<file path="config.mk">
export PLATFORM = ihp-sg13g2
export DESIGN_NAME = muldiv_unit
export DESIGN_NICKNAME = d
export VERILOG_FILES = /design/src/rtl/muldiv_unit.sv
export SDC_FILE = /design/constraint.sdc
export NUM_CORES = 1
export LEC_CHECK = 0
export BUFFER_PORTS_ARGS = -buffer_cell sg13g2_buf_4
export CAP_MARGIN = 10
export CORE_MARGIN = 17
export CORE_UTILIZATION = 40
export DETAILED_ROUTE_END_ITERATION = 10
export HOLD_SLACK_MARGIN = 0.03
export MAX_ROUTING_LAYER = Metal4
export SLEW_MARGIN = 40
export SYNTH_ARGS = -nofsm -noshare
export SYNTH_HDL_FRONTEND = slang
export SYNTH_SLANG_ARGS = --single-unit
</file>
<file path="constraint.sdc">
create_clock -name clk -period 3.2 [get_ports clk]
set_clock_uncertainty 0.1 [all_clocks]
set_input_delay 0.48 -clock clk [delete_from_list [all_inputs] [get_ports clk]]
set_output_delay 0.48 -clock clk [all_outputs]
set_load 0.01 [all_outputs]
</file>
<file path="src/rtl/muldiv_unit.sv">
`default_nettype none
// ============================================================================
// Module      : muldiv_unit
// Description : Iterative signed 32x32 multiply / 32/32 divide responder for
//               the multicycle MIPS datapath. A radix-2 engine performs one
//               shift-add (multiply) or one restoring-divide step per cycle
//               on operand magnitudes. Signs are applied when the result is
//               loaded into HI/LO, and HI/LO then hold until the next result.
// Ports       : clk        - system clock, rising edge
//               reset      - asynchronous reset, active low
//               mult_start - start signed multiply a*b (sampled in IDLE)
//               div_start  - start signed divide a/b (sampled in IDLE)
//               a, b       - 32-bit operands, needed only at the start edge
//               hi, lo     - product[63:32]/[31:0] or remainder/quotient
//               ready      - one-cycle completion pulse
//               div_zero   - one-cycle pulse with ready on divide by zero
//               busy       - high whenever the FSM is not idle
// Options     : MULDIV_EARLY_OUT_EN - multiply ends as soon as the remaining
//               multiplier bits are all zero (results unchanged)
// Revision    : 1.0 - initial release
// ============================================================================
module muldiv_unit (
  input  logic        clk,
  input  logic        reset,
  input  logic        mult_start,
  input  logic        div_start,
  input  logic [31:0] a,
  input  logic [31:0] b,
  output logic [31:0] hi,
  output logic [31:0] lo,
  output logic        ready,
  output logic        div_zero,
  output logic        busy
);

  typedef enum logic [1:0] {
    S_IDLE = 2'd0,
    S_MUL  = 2'd1,
    S_DIV  = 2'd2,
    S_DONE = 2'd3
  } state_t;

  state_t      state_q, state_d;
  logic [5:0]  count_q, count_d;
  logic [63:0] mcand_q, mcand_d;
  logic [63:0] acc_q, acc_d;
  logic [31:0] mplier_q, mplier_d;
  logic [31:0] rem_q, rem_d;
  logic [31:0] quot_q, quot_d;
  logic [31:0] divisor_q, divisor_d;
  logic        op_mul_q, op_mul_d;
  logic        neg_q, neg_d;          // product / quotient sign
  logic        neg_rem_q, neg_rem_d;  // remainder follows the dividend
  logic        dz_q, dz_d;
  logic [31:0] hi_q, hi_d;
  logic [31:0] lo_q, lo_d;
  logic        ready_q, ready_d;
  logic        div_zero_q, div_zero_d;

  logic [31:0] a_mag, b_mag;
  logic [32:0] rem_shift, rem_diff;
  logic [63:0] prod_signed;
  logic [31:0] quot_signed, rem_signed;

  // Magnitudes and sign application. |0x80000000| stays 0x80000000 and is
  // treated as unsigned from here on.
  always_comb begin
    a_mag       = a[31] ? (~a + 32'd1) : a;
    b_mag       = b[31] ? (~b + 32'd1) : b;
    // The partial remainder is always below the divisor (<= 2^31), so its
    // stored form fits 32 bits; the shifted trial value needs the 33rd bit.
    rem_shift   = {rem_q, quot_q[31]};
    rem_diff    = rem_shift - {1'b0, divisor_q};
    prod_signed = neg_q ? (~acc_q + 64'd1) : acc_q;
    quot_signed = neg_q ? (~quot_q + 32'd1) : quot_q;
    rem_signed  = neg_rem_q ? (~rem_q + 32'd1) : rem_q;
  end

  always_comb begin
    state_d    = state_q;
    count_d    = count_q;
    mcand_d    = mcand_q;
    acc_d      = acc_q;
    mplier_d   = mplier_q;
    rem_d      = rem_q;
    quot_d     = quot_q;
    divisor_d  = divisor_q;
    op_mul_d   = op_mul_q;
    neg_d      = neg_q;
    neg_rem_d  = neg_rem_q;
    dz_d       = dz_q;
    hi_d       = hi_q;
    lo_d       = lo_q;
    ready_d    = 1'b0;
    div_zero_d = 1'b0;

    case (state_q)
      S_IDLE: begin
        if (mult_start || div_start) begin
          op_mul_d  = mult_start;  // multiply wins a tie
          neg_d     = a[31] ^ b[31];
          neg_rem_d = a[31];
          count_d   = 6'd0;
          mcand_d   = {32'd0, a_mag};
          mplier_d  = b_mag;
          acc_d     = 64'd0;
          rem_d     = 32'd0;
          quot_d    = a_mag;       // dividend shifts out of the quotient reg
          divisor_d = b_mag;
          dz_d      = 1'b0;
          if (mult_start) begin
            state_d = S_MUL;
`ifdef MULDIV_EARLY_OUT_EN
            if (b_mag == 32'd0) state_d = S_DONE;
`endif
          end else if (b == 32'd0) begin
            dz_d    = 1'b1;
            state_d = S_DONE;
          end else begin
            state_d = S_DIV;
          end
        end
      end

      S_MUL: begin
        if (mplier_q[0]) acc_d = acc_q + mcand_q;
        mcand_d  = mcand_q << 1;
        mplier_d = mplier_q >> 1;
        count_d  = count_q + 6'd1;
        if (count_q == 6'd31) state_d = S_DONE;
`ifdef MULDIV_EARLY_OUT_EN
        // Remaining multiplier bits all zero: nothing more to accumulate.
        if (mplier_q[31:1] == 31'd0) state_d = S_DONE;
`endif
      end

      S_DIV: begin
        if (!rem_diff[32]) begin
          rem_d  = rem_diff[31:0];
          quot_d = {quot_q[30:0], 1'b1};
        end else begin
          rem_d  = rem_shift[31:0];
          quot_d = {quot_q[30:0], 1'b0};
        end
        count_d = count_q + 6'd1;
        if (count_q == 6'd31) state_d = S_DONE;
      end

      default: begin  // S_DONE
        ready_d = 1'b1;
        state_d = S_IDLE;
        if (dz_q) begin
          div_zero_d = 1'b1;  // HI/LO deliberately left untouched
        end else if (op_mul_q) begin
          hi_d = prod_signed[63:32];
          lo_d = prod_signed[31:0];
        end else begin
          hi_d = rem_signed;
          lo_d = quot_signed;
        end
      end
    endcase
  end

  always_ff @(posedge clk or negedge reset) begin
    if (!reset) begin
      state_q    <= S_IDLE;
      count_q    <= 6'd0;
      mcand_q    <= 64'd0;
      acc_q      <= 64'd0;
      mplier_q   <= 32'd0;
      rem_q      <= 32'd0;
      quot_q     <= 32'd0;
      divisor_q  <= 32'd0;
      op_mul_q   <= 1'b0;
      neg_q      <= 1'b0;
      neg_rem_q  <= 1'b0;
      dz_q       <= 1'b0;
      hi_q       <= 32'd0;
      lo_q       <= 32'd0;
      ready_q    <= 1'b0;
      div_zero_q <= 1'b0;
    end else begin
      state_q    <= state_d;
      count_q    <= count_d;
      mcand_q    <= mcand_d;
      acc_q      <= acc_d;
      mplier_q   <= mplier_d;
      rem_q      <= rem_d;
      quot_q     <= quot_d;
      divisor_q  <= divisor_d;
      op_mul_q   <= op_mul_d;
      neg_q      <= neg_d;
      neg_rem_q  <= neg_rem_d;
      dz_q       <= dz_d;
      hi_q       <= hi_d;
      lo_q       <= lo_d;
      ready_q    <= ready_d;
      div_zero_q <= div_zero_d;
    end
  end

  assign hi       = hi_q;
  assign lo       = lo_q;
  assign ready    = ready_q;
  assign div_zero = div_zero_q;
  assign busy     = (state_q != S_IDLE);

endmodule
`default_nettype wire
</file>
== Yosys cells after proc, flatten, opt, wreduce, memory -nomap -nowiden ==
Cells that the tools add are included.
Storage, ports and cells
  word-level logic and storage cells: 86
  input port bits: 68
  output and inout bits: 67
  flip-flop bits (word level): 334
Cells by class
  equality and inequality tests: 6
  bitwise logic cells: 8
  add/subtract/negate cells: 8
  reduce and logical (&&, ||, !) cells: 16
  mux-type cells: 32
Operators by type and width (count)
  32-bit 2-to-1 mux: 10
  64-bit 2-to-1 mux: 4
  64-bit one-hot mux with 2 select lines: 2
  32-bit one-hot mux with 2 select lines: 3
  32-bit by 1-bit adder with 32-bit output (second input constant): 4
  32-bit NOT: 4
  64-bit by 1-bit adder with 64-bit output (second input constant): 1
  64-bit adder: 1
  64-bit NOT: 1
  33-bit by 32-bit subtractor with 33-bit output: 1
  32-bit logical NOT: 1
  6-bit one-hot mux with 2 select lines: 1
  2-bit AND reduction: 6
  2-bit nonzero test: 4
  1-bit 2-to-1 mux: 7
  6-bit by 1-bit adder with 6-bit output (second input constant): 1
  6-bit by 5-bit equality test with 1-bit output (second input constant): 1
  2-bit 2-to-1 mux: 3
  6-bit 2-to-1 mux: 1
  2-bit != test (second input constant): 2
  2-bit one-hot mux with 2 select lines: 1
  3-bit AND reduction: 1
  3-bit OR reduction: 1
  2-bit by 1-bit equality test with 1-bit output (second input constant): 1
  other kinds (7): 8

== Logic depth before layout (Yosys ltp) ==
Gate-level depths: netlist of the first run.
  depth in word-level cells: 5
  depth in mapped cells: 27
  mapped depth without buffers: 21

== Least setup slack after synthesis of the first run ==
OpenSTA, ideal clock, no wires.
  kind: register to register
  start point: reg acc_q[0]
  end point: reg hi_q[29], in the netlist hi[29]
  path buffers: 6
  setup time: 0.119 ns
  slack: -0.234 ns
  arrival time: 3.215 ns
  stages on the path, launching flop included: 27
  required time: 2.981 ns
  path through: dfrbpq_1 > buf_8 > or4_1 > buf_4 > nor4_2 > nand4_1 > nor4_2 > nand2_2 > or4_1 > buf_4 > nor4_2 > nand3_1 > or2_1 > buf_2 > nor4_2 > nor2b_2 > buf_8 > nand3b_1 > nor3_2 > nand2_2 > or2_1 > buf_2 > nand3b_1 > o21ai_1 > xnor2_1 > a21oi_2 > a21o_1
On the way
  longest elaborated chain between the ends: 4
Ends and longest elaborated chain
  start: declaration: line 46  | logic [63:0] acc_q, acc_d;
  start signal: assignment: line 170  | acc_q <= 64'd0;
  start signal: assignment: line 187  | acc_q <= acc_d;
  64-bit NOT: line 74  | prod_signed = neg_q ? (~acc_q + 64'd1) : acc_q;
  64-bit by 1-bit adder with 64-bit output: line 74
  64-bit 2-to-1 mux: line 74
  32-bit 2-to-1 mux: line 154  | end else if (op_mul_q) begin
  end signal: assignment: line 196  | hi_q <= hi_d;
  end: declaration: line 55  | logic [31:0] hi_q, hi_d;
Every way passes these cells.
A chain may end at the register's enable or synchronous reset.

== Worst setup path in the final report of the first run ==
  start point: reg acc_q[1]
  end point: reg hi_q[29], in the netlist hi[29]
The elaborated chain is that of the path after synthesis.

==> results.cfg, run 1 <==
[status]
status = finished with violations
violations = negative setup slack

[global_route]
grt_max_degree = 9
grt_pass1_wl_um = 146800
track_usage_pct = 12.70
grt_pass1_vias = 22390
antenna_found_initial = 0
grt_overflow = 0

[power]
p_leak_nw = 3833
p_sw_mw = 8.005
p_sw_share_pct = 35.12
p_seq_share_pct = 37.6
irDropWorstVdd_mv = 13.70
p_comb_share_pct = 45.2
internal-power_mw = 14.78
p_per_area_nw_per_um2 = 457.6
clock_power_share_pct = 17.2

[sta]
max_freq_ghz = 0.2948
rsz0062_at_grt = yes
finalHoldViolCount = 0
tightestPinTransition_ns = 0.4669
worst_slack_ns = -0.1919
drv_slew = 0
fin_crit_ns = 3.392
relSlewSlack_pct = 81.38
finalCritPeriodShare_pct = 106.0
setup_viol = 17
holdWs_ns = 0.1824
drv_fanout = 0

[floorplanning]
rows = 86
die_y_um = 362.9
io-pin-count = 135
core_um2 = 106700
dieArea_um2 = 131700
taps = 0
start_util_pct = 40.54
die_x_um = 362.9

[setup_path]
crit_path_max_fanout = 5
critPathKind = flip-flop to flip-flop
cp_data_arrival_time_ns = 3.46
end_kind = flip-flop
crit_required_ns = 3.27
setup.worst_path.start_class = flip-flop

[placement]
placedCellCount = 3389
dp_hpwl_um = 74520
place_congestion = 0.6342
place.port_buffers = 134

[drt]
drt_wl_total_um = 95580
wl_per_cell_um = 26.74
drt_iter0_drc = 1179
first_pass_iters = 5
ant_nets = 0
routed-via-count = 22030
drc = 0
viasPerCell = 6.163

[synthesis]
yosys_warnings = 1
yosysUniqueCellTypes = 34
syn_area_per_cell_um2 = 13.66
synthCells = 3169
ys_seq_elements = 334
syn_nets = 3237
yosysSeqAreaShare_pct = 37.81
synth.cell_area_um2 = 43270

[clock_network]
clock_path_buffers = 3
cts.sinks = 334
cts_max_level = 3
clock-root-buffer = buf_16
clk_latency_ns = 0.29
cts_buffers = 51
cts_tree = built
ctsHoldBuffers = 0
clkTransAtPathRegs_ns = 0.03

[finish]
area_delta_synth_final_pct = 15.08
n_fill_cell = 6424
nets = 3638
diodes = 0
layout-drive-gt1-share_pct = 9.035
instances_no_fill = 3575

[job]
maxCapViolCount = 0

[min_path]
worstHoldPathType = flip-flop to flip-flop
-- final timing paths --
kind                              start           end  slack [ns]  cells past startpoint
setup / recovery               acc_q[1]        hi[29]       -0.19                     23
hold / removal             mplier_q[31]  mplier_q[31]        0.18                      2
setup reg to reg               acc_q[1]        hi[29]       -0.19                     23
hold reg to reg            mplier_q[31]  mplier_q[31]        0.18                      2
max in group asynchronous         reset    mcand_q[6]        1.73                      5
min in group asynchronous         reset      rem_q[7]        0.47                      2
-- logic make-up after synthesis --
logic type / synth area share (%)
and+or+nand+nor: 19.37
AOI/OAI and AO/OA: 21.69
buffers and inverters: 9.967
DFF: 37.81
xor gates and xnor gates: 10.70
muxes: 0.4612
-- cell usage in the layout, fill, tap and decap left out --
cell type and count:
a21o_1 160, a21oi_1 129, a21oi_2 17, a221oi_1 114, a22oi_1 76, and2_1 45, and2_2 3, and3_1 7
and4_1 4, buf_1 566, buf_16 60, buf_2 35, buf_4 139, buf_8 5, dfrbpq_1 326, dfrbpq_2 8
inv_1 226, inv_2 1, mux2_1 11, nand2_1 350, nand2_2 22, nand2b_1 63, nand3_1 32, nand3b_1 12
nand4_1 16, nor2_1 198, nor2_2 4, nor2b_1 48, nor2b_2 3, nor3_1 60, nor3_2 19, nor4_1 22
nor4_2 7, o21ai_1 390, or2_1 46, or3_1 19, or4_1 13, xnor2_1 189, xor2_1 130
-- flip-flops by register name (all words and copies together), names as in the netlist --
signal,cells
ready,1
lo,32
dz_q,1
div_zero,1
quot_q,32
acc_q,64
neg_q,1
mcand_q,64
neg_rem_q,1
op_mul_q,1
hi,32
count_q,6
state_q,2
mplier_q,32
rem_q,32
divisor_q,32
-- cell type report --
| class | count | area [um^2] | area share (%) |
|---|---|---|---|
| clock buffer | 57 | 2586 | 5.192 |
| sequential | 334 | 16380 | 32.89 |
| timing repair buffer | 748 | 6697 | 13.45 |
| clock inverter | 1 | 7.258 | 0.01457 |
| multi-input combinational | 2209 | 22900 | 45.99 |
| inverter | 226 | 1230 | 2.470 |
-- synthesized netlist by cell type --
cell | instances | share of area (%)
o21ai_1 | 390 | 8.2
nand2_1 | 370 | 6.2
buf_1 | 351 | 5.9
dfrbpq_1 | 334 | 38
inv_1 | 226 | 2.8
nor2_1 | 202 | 3.4
xnor2_1 | 189 | 6.3
a21o_1 | 160 | 4.7
a21oi_1 | 144 | 3.0
xor2_1 | 130 | 4.4
a221oi_1 | 114 | 3.8
a22oi_1 | 76 | 1.9
nor3_1 | 74 | 1.6
nand2b_1 | 63 | 1.3
nor2b_1 | 50 | 1.0
and2_1 | 48 | 1.0
or2_1 | 46 | 0.96
buf_2 | 39 | 0.82
nand3_1 | 32 | 0.67
nor4_1 | 24 | 0.60
or3_1 | 19 | 0.56
nand4_1 | 16 | 0.40
or4_1 | 13 | 0.44
nand3b_1 | 12 | 0.35
mux2_1 | 11 | 0.46
and3_1 | 7 | 0.21
buf_4 | 6 | 0.20
nor3_2 | 5 | 0.19
nor4_2 | 5 | 0.25
and4_1 | 4 | 0.13
buf_8 | 4 | 0.22
a21oi_2 | 2 | 0.067
nand2_2 | 2 | 0.050
nor2b_2 | 1 | 0.029
-- power groups by stage --
stage	Sequential (mW)	Combinational, mW	Clock, mW
after global routing	8.71	11.4	4.10
after CTS	8.56	9.85	3.95
final	8.57	10.3	3.93
after floorplan	8.09	6.87	0
after detailed placement	8.59	9.27	0
after global placement	8.58	9.18	0
-- through the flow --
stage	setup slack, ns	util [%]	setup TNS [ns]	cell area [um^2]	power (mW)
final	-0.1919	46.66	-1.320	49800	22.79
after global routing	-0.3899	46.66	-6.439	49800	24.22
after CTS	0.0003624	46.08	0	49180	22.35
after detailed placement	-0.05266	42.95	-0.5799	45840	17.86
after global placement	0.02806	42.95	0	45840	17.76
after floorplan	-0.2187	-	-0.7711	43300	14.96
-- critical path: stages (launching register included) --
cell      delay (ns)
dfrbpq_2        0.19
or4_1           0.24
nor4_2          0.15
buf_1           0.12
nand4_1         0.14
nor4_2          0.16
nand2_2         0.08
or4_1           0.19
nor4_2          0.13
nand3_1         0.12
buf_4           0.10
or2_1           0.12
nor4_2          0.15
nor2b_2         0.15
nand3b_1        0.13
nor3_2          0.12
nand2_2         0.07
or2_1           0.12
nand3b_1        0.16
buf_1           0.11
o21ai_1         0.10
xnor2_1         0.13
a21oi_2         0.08
a21o_1          0.11
-- what timing repair did --
item | 4_1_cts | 5_1_grt
gates resized for setup | 3 | 83
endpoints found under the hold margin | 0 | 0
setup endpoints to repair | 33 | 58
pin swaps | 12 | 46
setup buffers | 102 | 54
-- per-layer routing --
metal   up-vias  global-route usage, %  wire length [um]
Metal1    11580                      -                 -
Metal2    10040                  19.43             44060
Metal3      415                  17.24             48500
Metal4        0                 0.2622              3028
Metal5        -                      -                 0
No activity file was read; power rests on OpenSTA's default activity.
==> inputs of run 2 (changes only) <==
--- a/config.mk
+++ b/config.mk
@@ -11,7 +11,6 @@
 export CORE_UTILIZATION = 40
 export DETAILED_ROUTE_END_ITERATION = 10
 export HOLD_SLACK_MARGIN = 0.03
-export MAX_ROUTING_LAYER = Metal4
 export SLEW_MARGIN = 40
 export SYNTH_ARGS = -nofsm -noshare
 export SYNTH_HDL_FRONTEND = slang
==> results.cfg, run 2 (synthesis gave the netlist of run 1 again) <==
[status]
status = finished with violations
violations = negative setup slack

[setup_path]
critPathSlowestCell = or4_1
critPathKind = flip-flop to flip-flop
r2r_end = hi[18]
rr_worst_depth = 29
rrSetupSlack_ns = -0.21
setup.worst_path.start_class = flip-flop
critPathMostFrequentCell = buf_1
end_kind = flip-flop
crit_required_ns = 3.26
cp_data_arrival_time_ns = 3.46
crit_start = acc_q[1]
rr_startpoint = acc_q[1]
cpPeakStageDelay_ns = 0.24
crit_path_max_fanout = 5

[floorplanning]
rows = 86
taps = 0
io-pin-count = 135
dieArea_um2 = 131700
start_util_pct = 40.54
die_x_um = 362.9
core_um2 = 106700
die_y_um = 362.9

[sta]
rsz0062_at_grt = yes
relSlewSlack_pct = 82.00
fin_crit_ns = 3.408
setup_viol = 18
max_freq_ghz = 0.2934
tightestPinTransition_ns = 0.4513
drv_fanout = 0
worst_slack_ns = -0.2079
finalHoldViolCount = 0
drv_slew = 0
finalCritPeriodShare_pct = 106.5

[clock_network]
clock-root-buffer = buf_16
cts_buffers = 51
clk_latency_ns = 0.29
ctsHoldBuffers = 0
cts_max_level = 3
cts.sinks = 334
clkTransAtPathRegs_ns = 0.03
clock_path_buffers = 3
cts_tree = built

[drt]
wl_per_cell_um = 26.74
first_pass_iters = 5
routed-via-count = 22040
viasPerCell = 6.164
drc = 0
drt_wl_total_um = 95610
drt_iter0_drc = 1199
ant_nets = 0

[global_route]
grt_max_degree = 9
track_usage_pct = 9.207
grt_pass1_wl_um = 146700
antenna_found_initial = 0
grt_overflow = 0
grt_pass1_vias = 22300

[finish]
finish.utilization_pct = 46.67
area_delta_synth_final_pct = 15.10
nets = 3639
layout-drive-gt1-share_pct = 9.060
diodes = 0
final_common_cell = buf_1
largestRegisters = acc_q x64, mcand_q x64
layout_common_cells = buf_1 (566), o21ai_1 (390), nand2_1 (350), dfrbpq_1 (326), inv_1 (226)

[power]
p_leak_nw = 3833
p_per_area_nw_per_um2 = 457.8
power_mw = 22.80
irDropWorstVdd_mv = 13.70

[min_path]
worst_hold_path.endpoint = lo[9]
worstHoldPathType = flip-flop to flip-flop
hold-path-cell-count = 2
hold_start = lo[9]

[placement]
place.port_buffers = 134
dp_hpwl_um = 74520
place_congestion = 0.5107
pre_cts_slack_ns = -0.05266

[job]
maxCapViolCount = 0
## run 2: cell count changes in the layout (fill, tap and decap cells not counted), sizes merged
cell,previous run,this run
buf,805,806
## run 2: final cells by class
cell class              count  area, um^2
clock buffers              57        2586
repair buffers            749        6706
fillers                  6423       56920
clock inverters             1       7.258
flip-flops and latches    334       16380
inverters                 226        1230
multi-input cells        2209       22900
## run 2: report_power, final
part / internal (mW) / total (mW) / switching, mW
clock: 2.59 / 3.93 / 1.33
combinational: 4.47 / 10.3 / 5.84
sequential: 7.73 / 8.57 / 0.835
## run 2: worst max-delay path by stage
stage                end  slack, ns  cells past startpoint
6_report          hi[18]      -0.21                     29
5_1_grt           hi[18]      -0.41                     29
4_1_cts        acc_q[60]     0.0004                     22
3_5_place_dp      hi[30]      -0.05                     22
3_3_place_gp      hi[30]       0.03                     22
2_1_floorplan     hi[29]      -0.22                     26
## run 2: metal layers
| layer | wire [um] | share of wire [%] | GRT usage, % |
|---|---|---|---|
| Metal2 | 44040 | 46 | 19.45 |
| Metal3 | 48190 | 50 | 17.09 |
| Metal4 | 2977 | 3.1 | 0.3005 |
| Metal5 | 401 | 0.42 | 0.1369 |
## run 2: per-stage QoR
| stage | hold WS, ns | cells | setup TNS [ns] | instance area (um^2) |
|---|---|---|---|---|
| after global routing | 0.1983 | 3576 | -6.369 | 49810 |
| after detailed placement | 0.1776 | 3389 | -0.5799 | 45840 |
| final | 0.1836 | 3576 | -1.472 | 49810 |
| after global placement | 0.1700 | 3389 | 0 | 45840 |
| after floorplan | 0.1605 | 3169 | -0.7711 | 43300 |
| after CTS | 0.1841 | 3549 | 0 | 49180 |
## run 2: timing repair
| item | 4_1_cts | 5_1_grt |
|---|---|---|
| setup buffers | 102 | 55 |
| gates resized for setup | 3 | 84 |
| pin swaps | 12 | 46 |
| setup endpoints to repair | 33 | 58 |
## run 2: worst max-delay path: cells and delay by family, from the launching register on
family,cells,cell delay (ns)
compound gates,2,0.18
xor+xnor,1,0.11
buf+inv,14,1.10
flops,1,0.20
simple gates,12,1.59
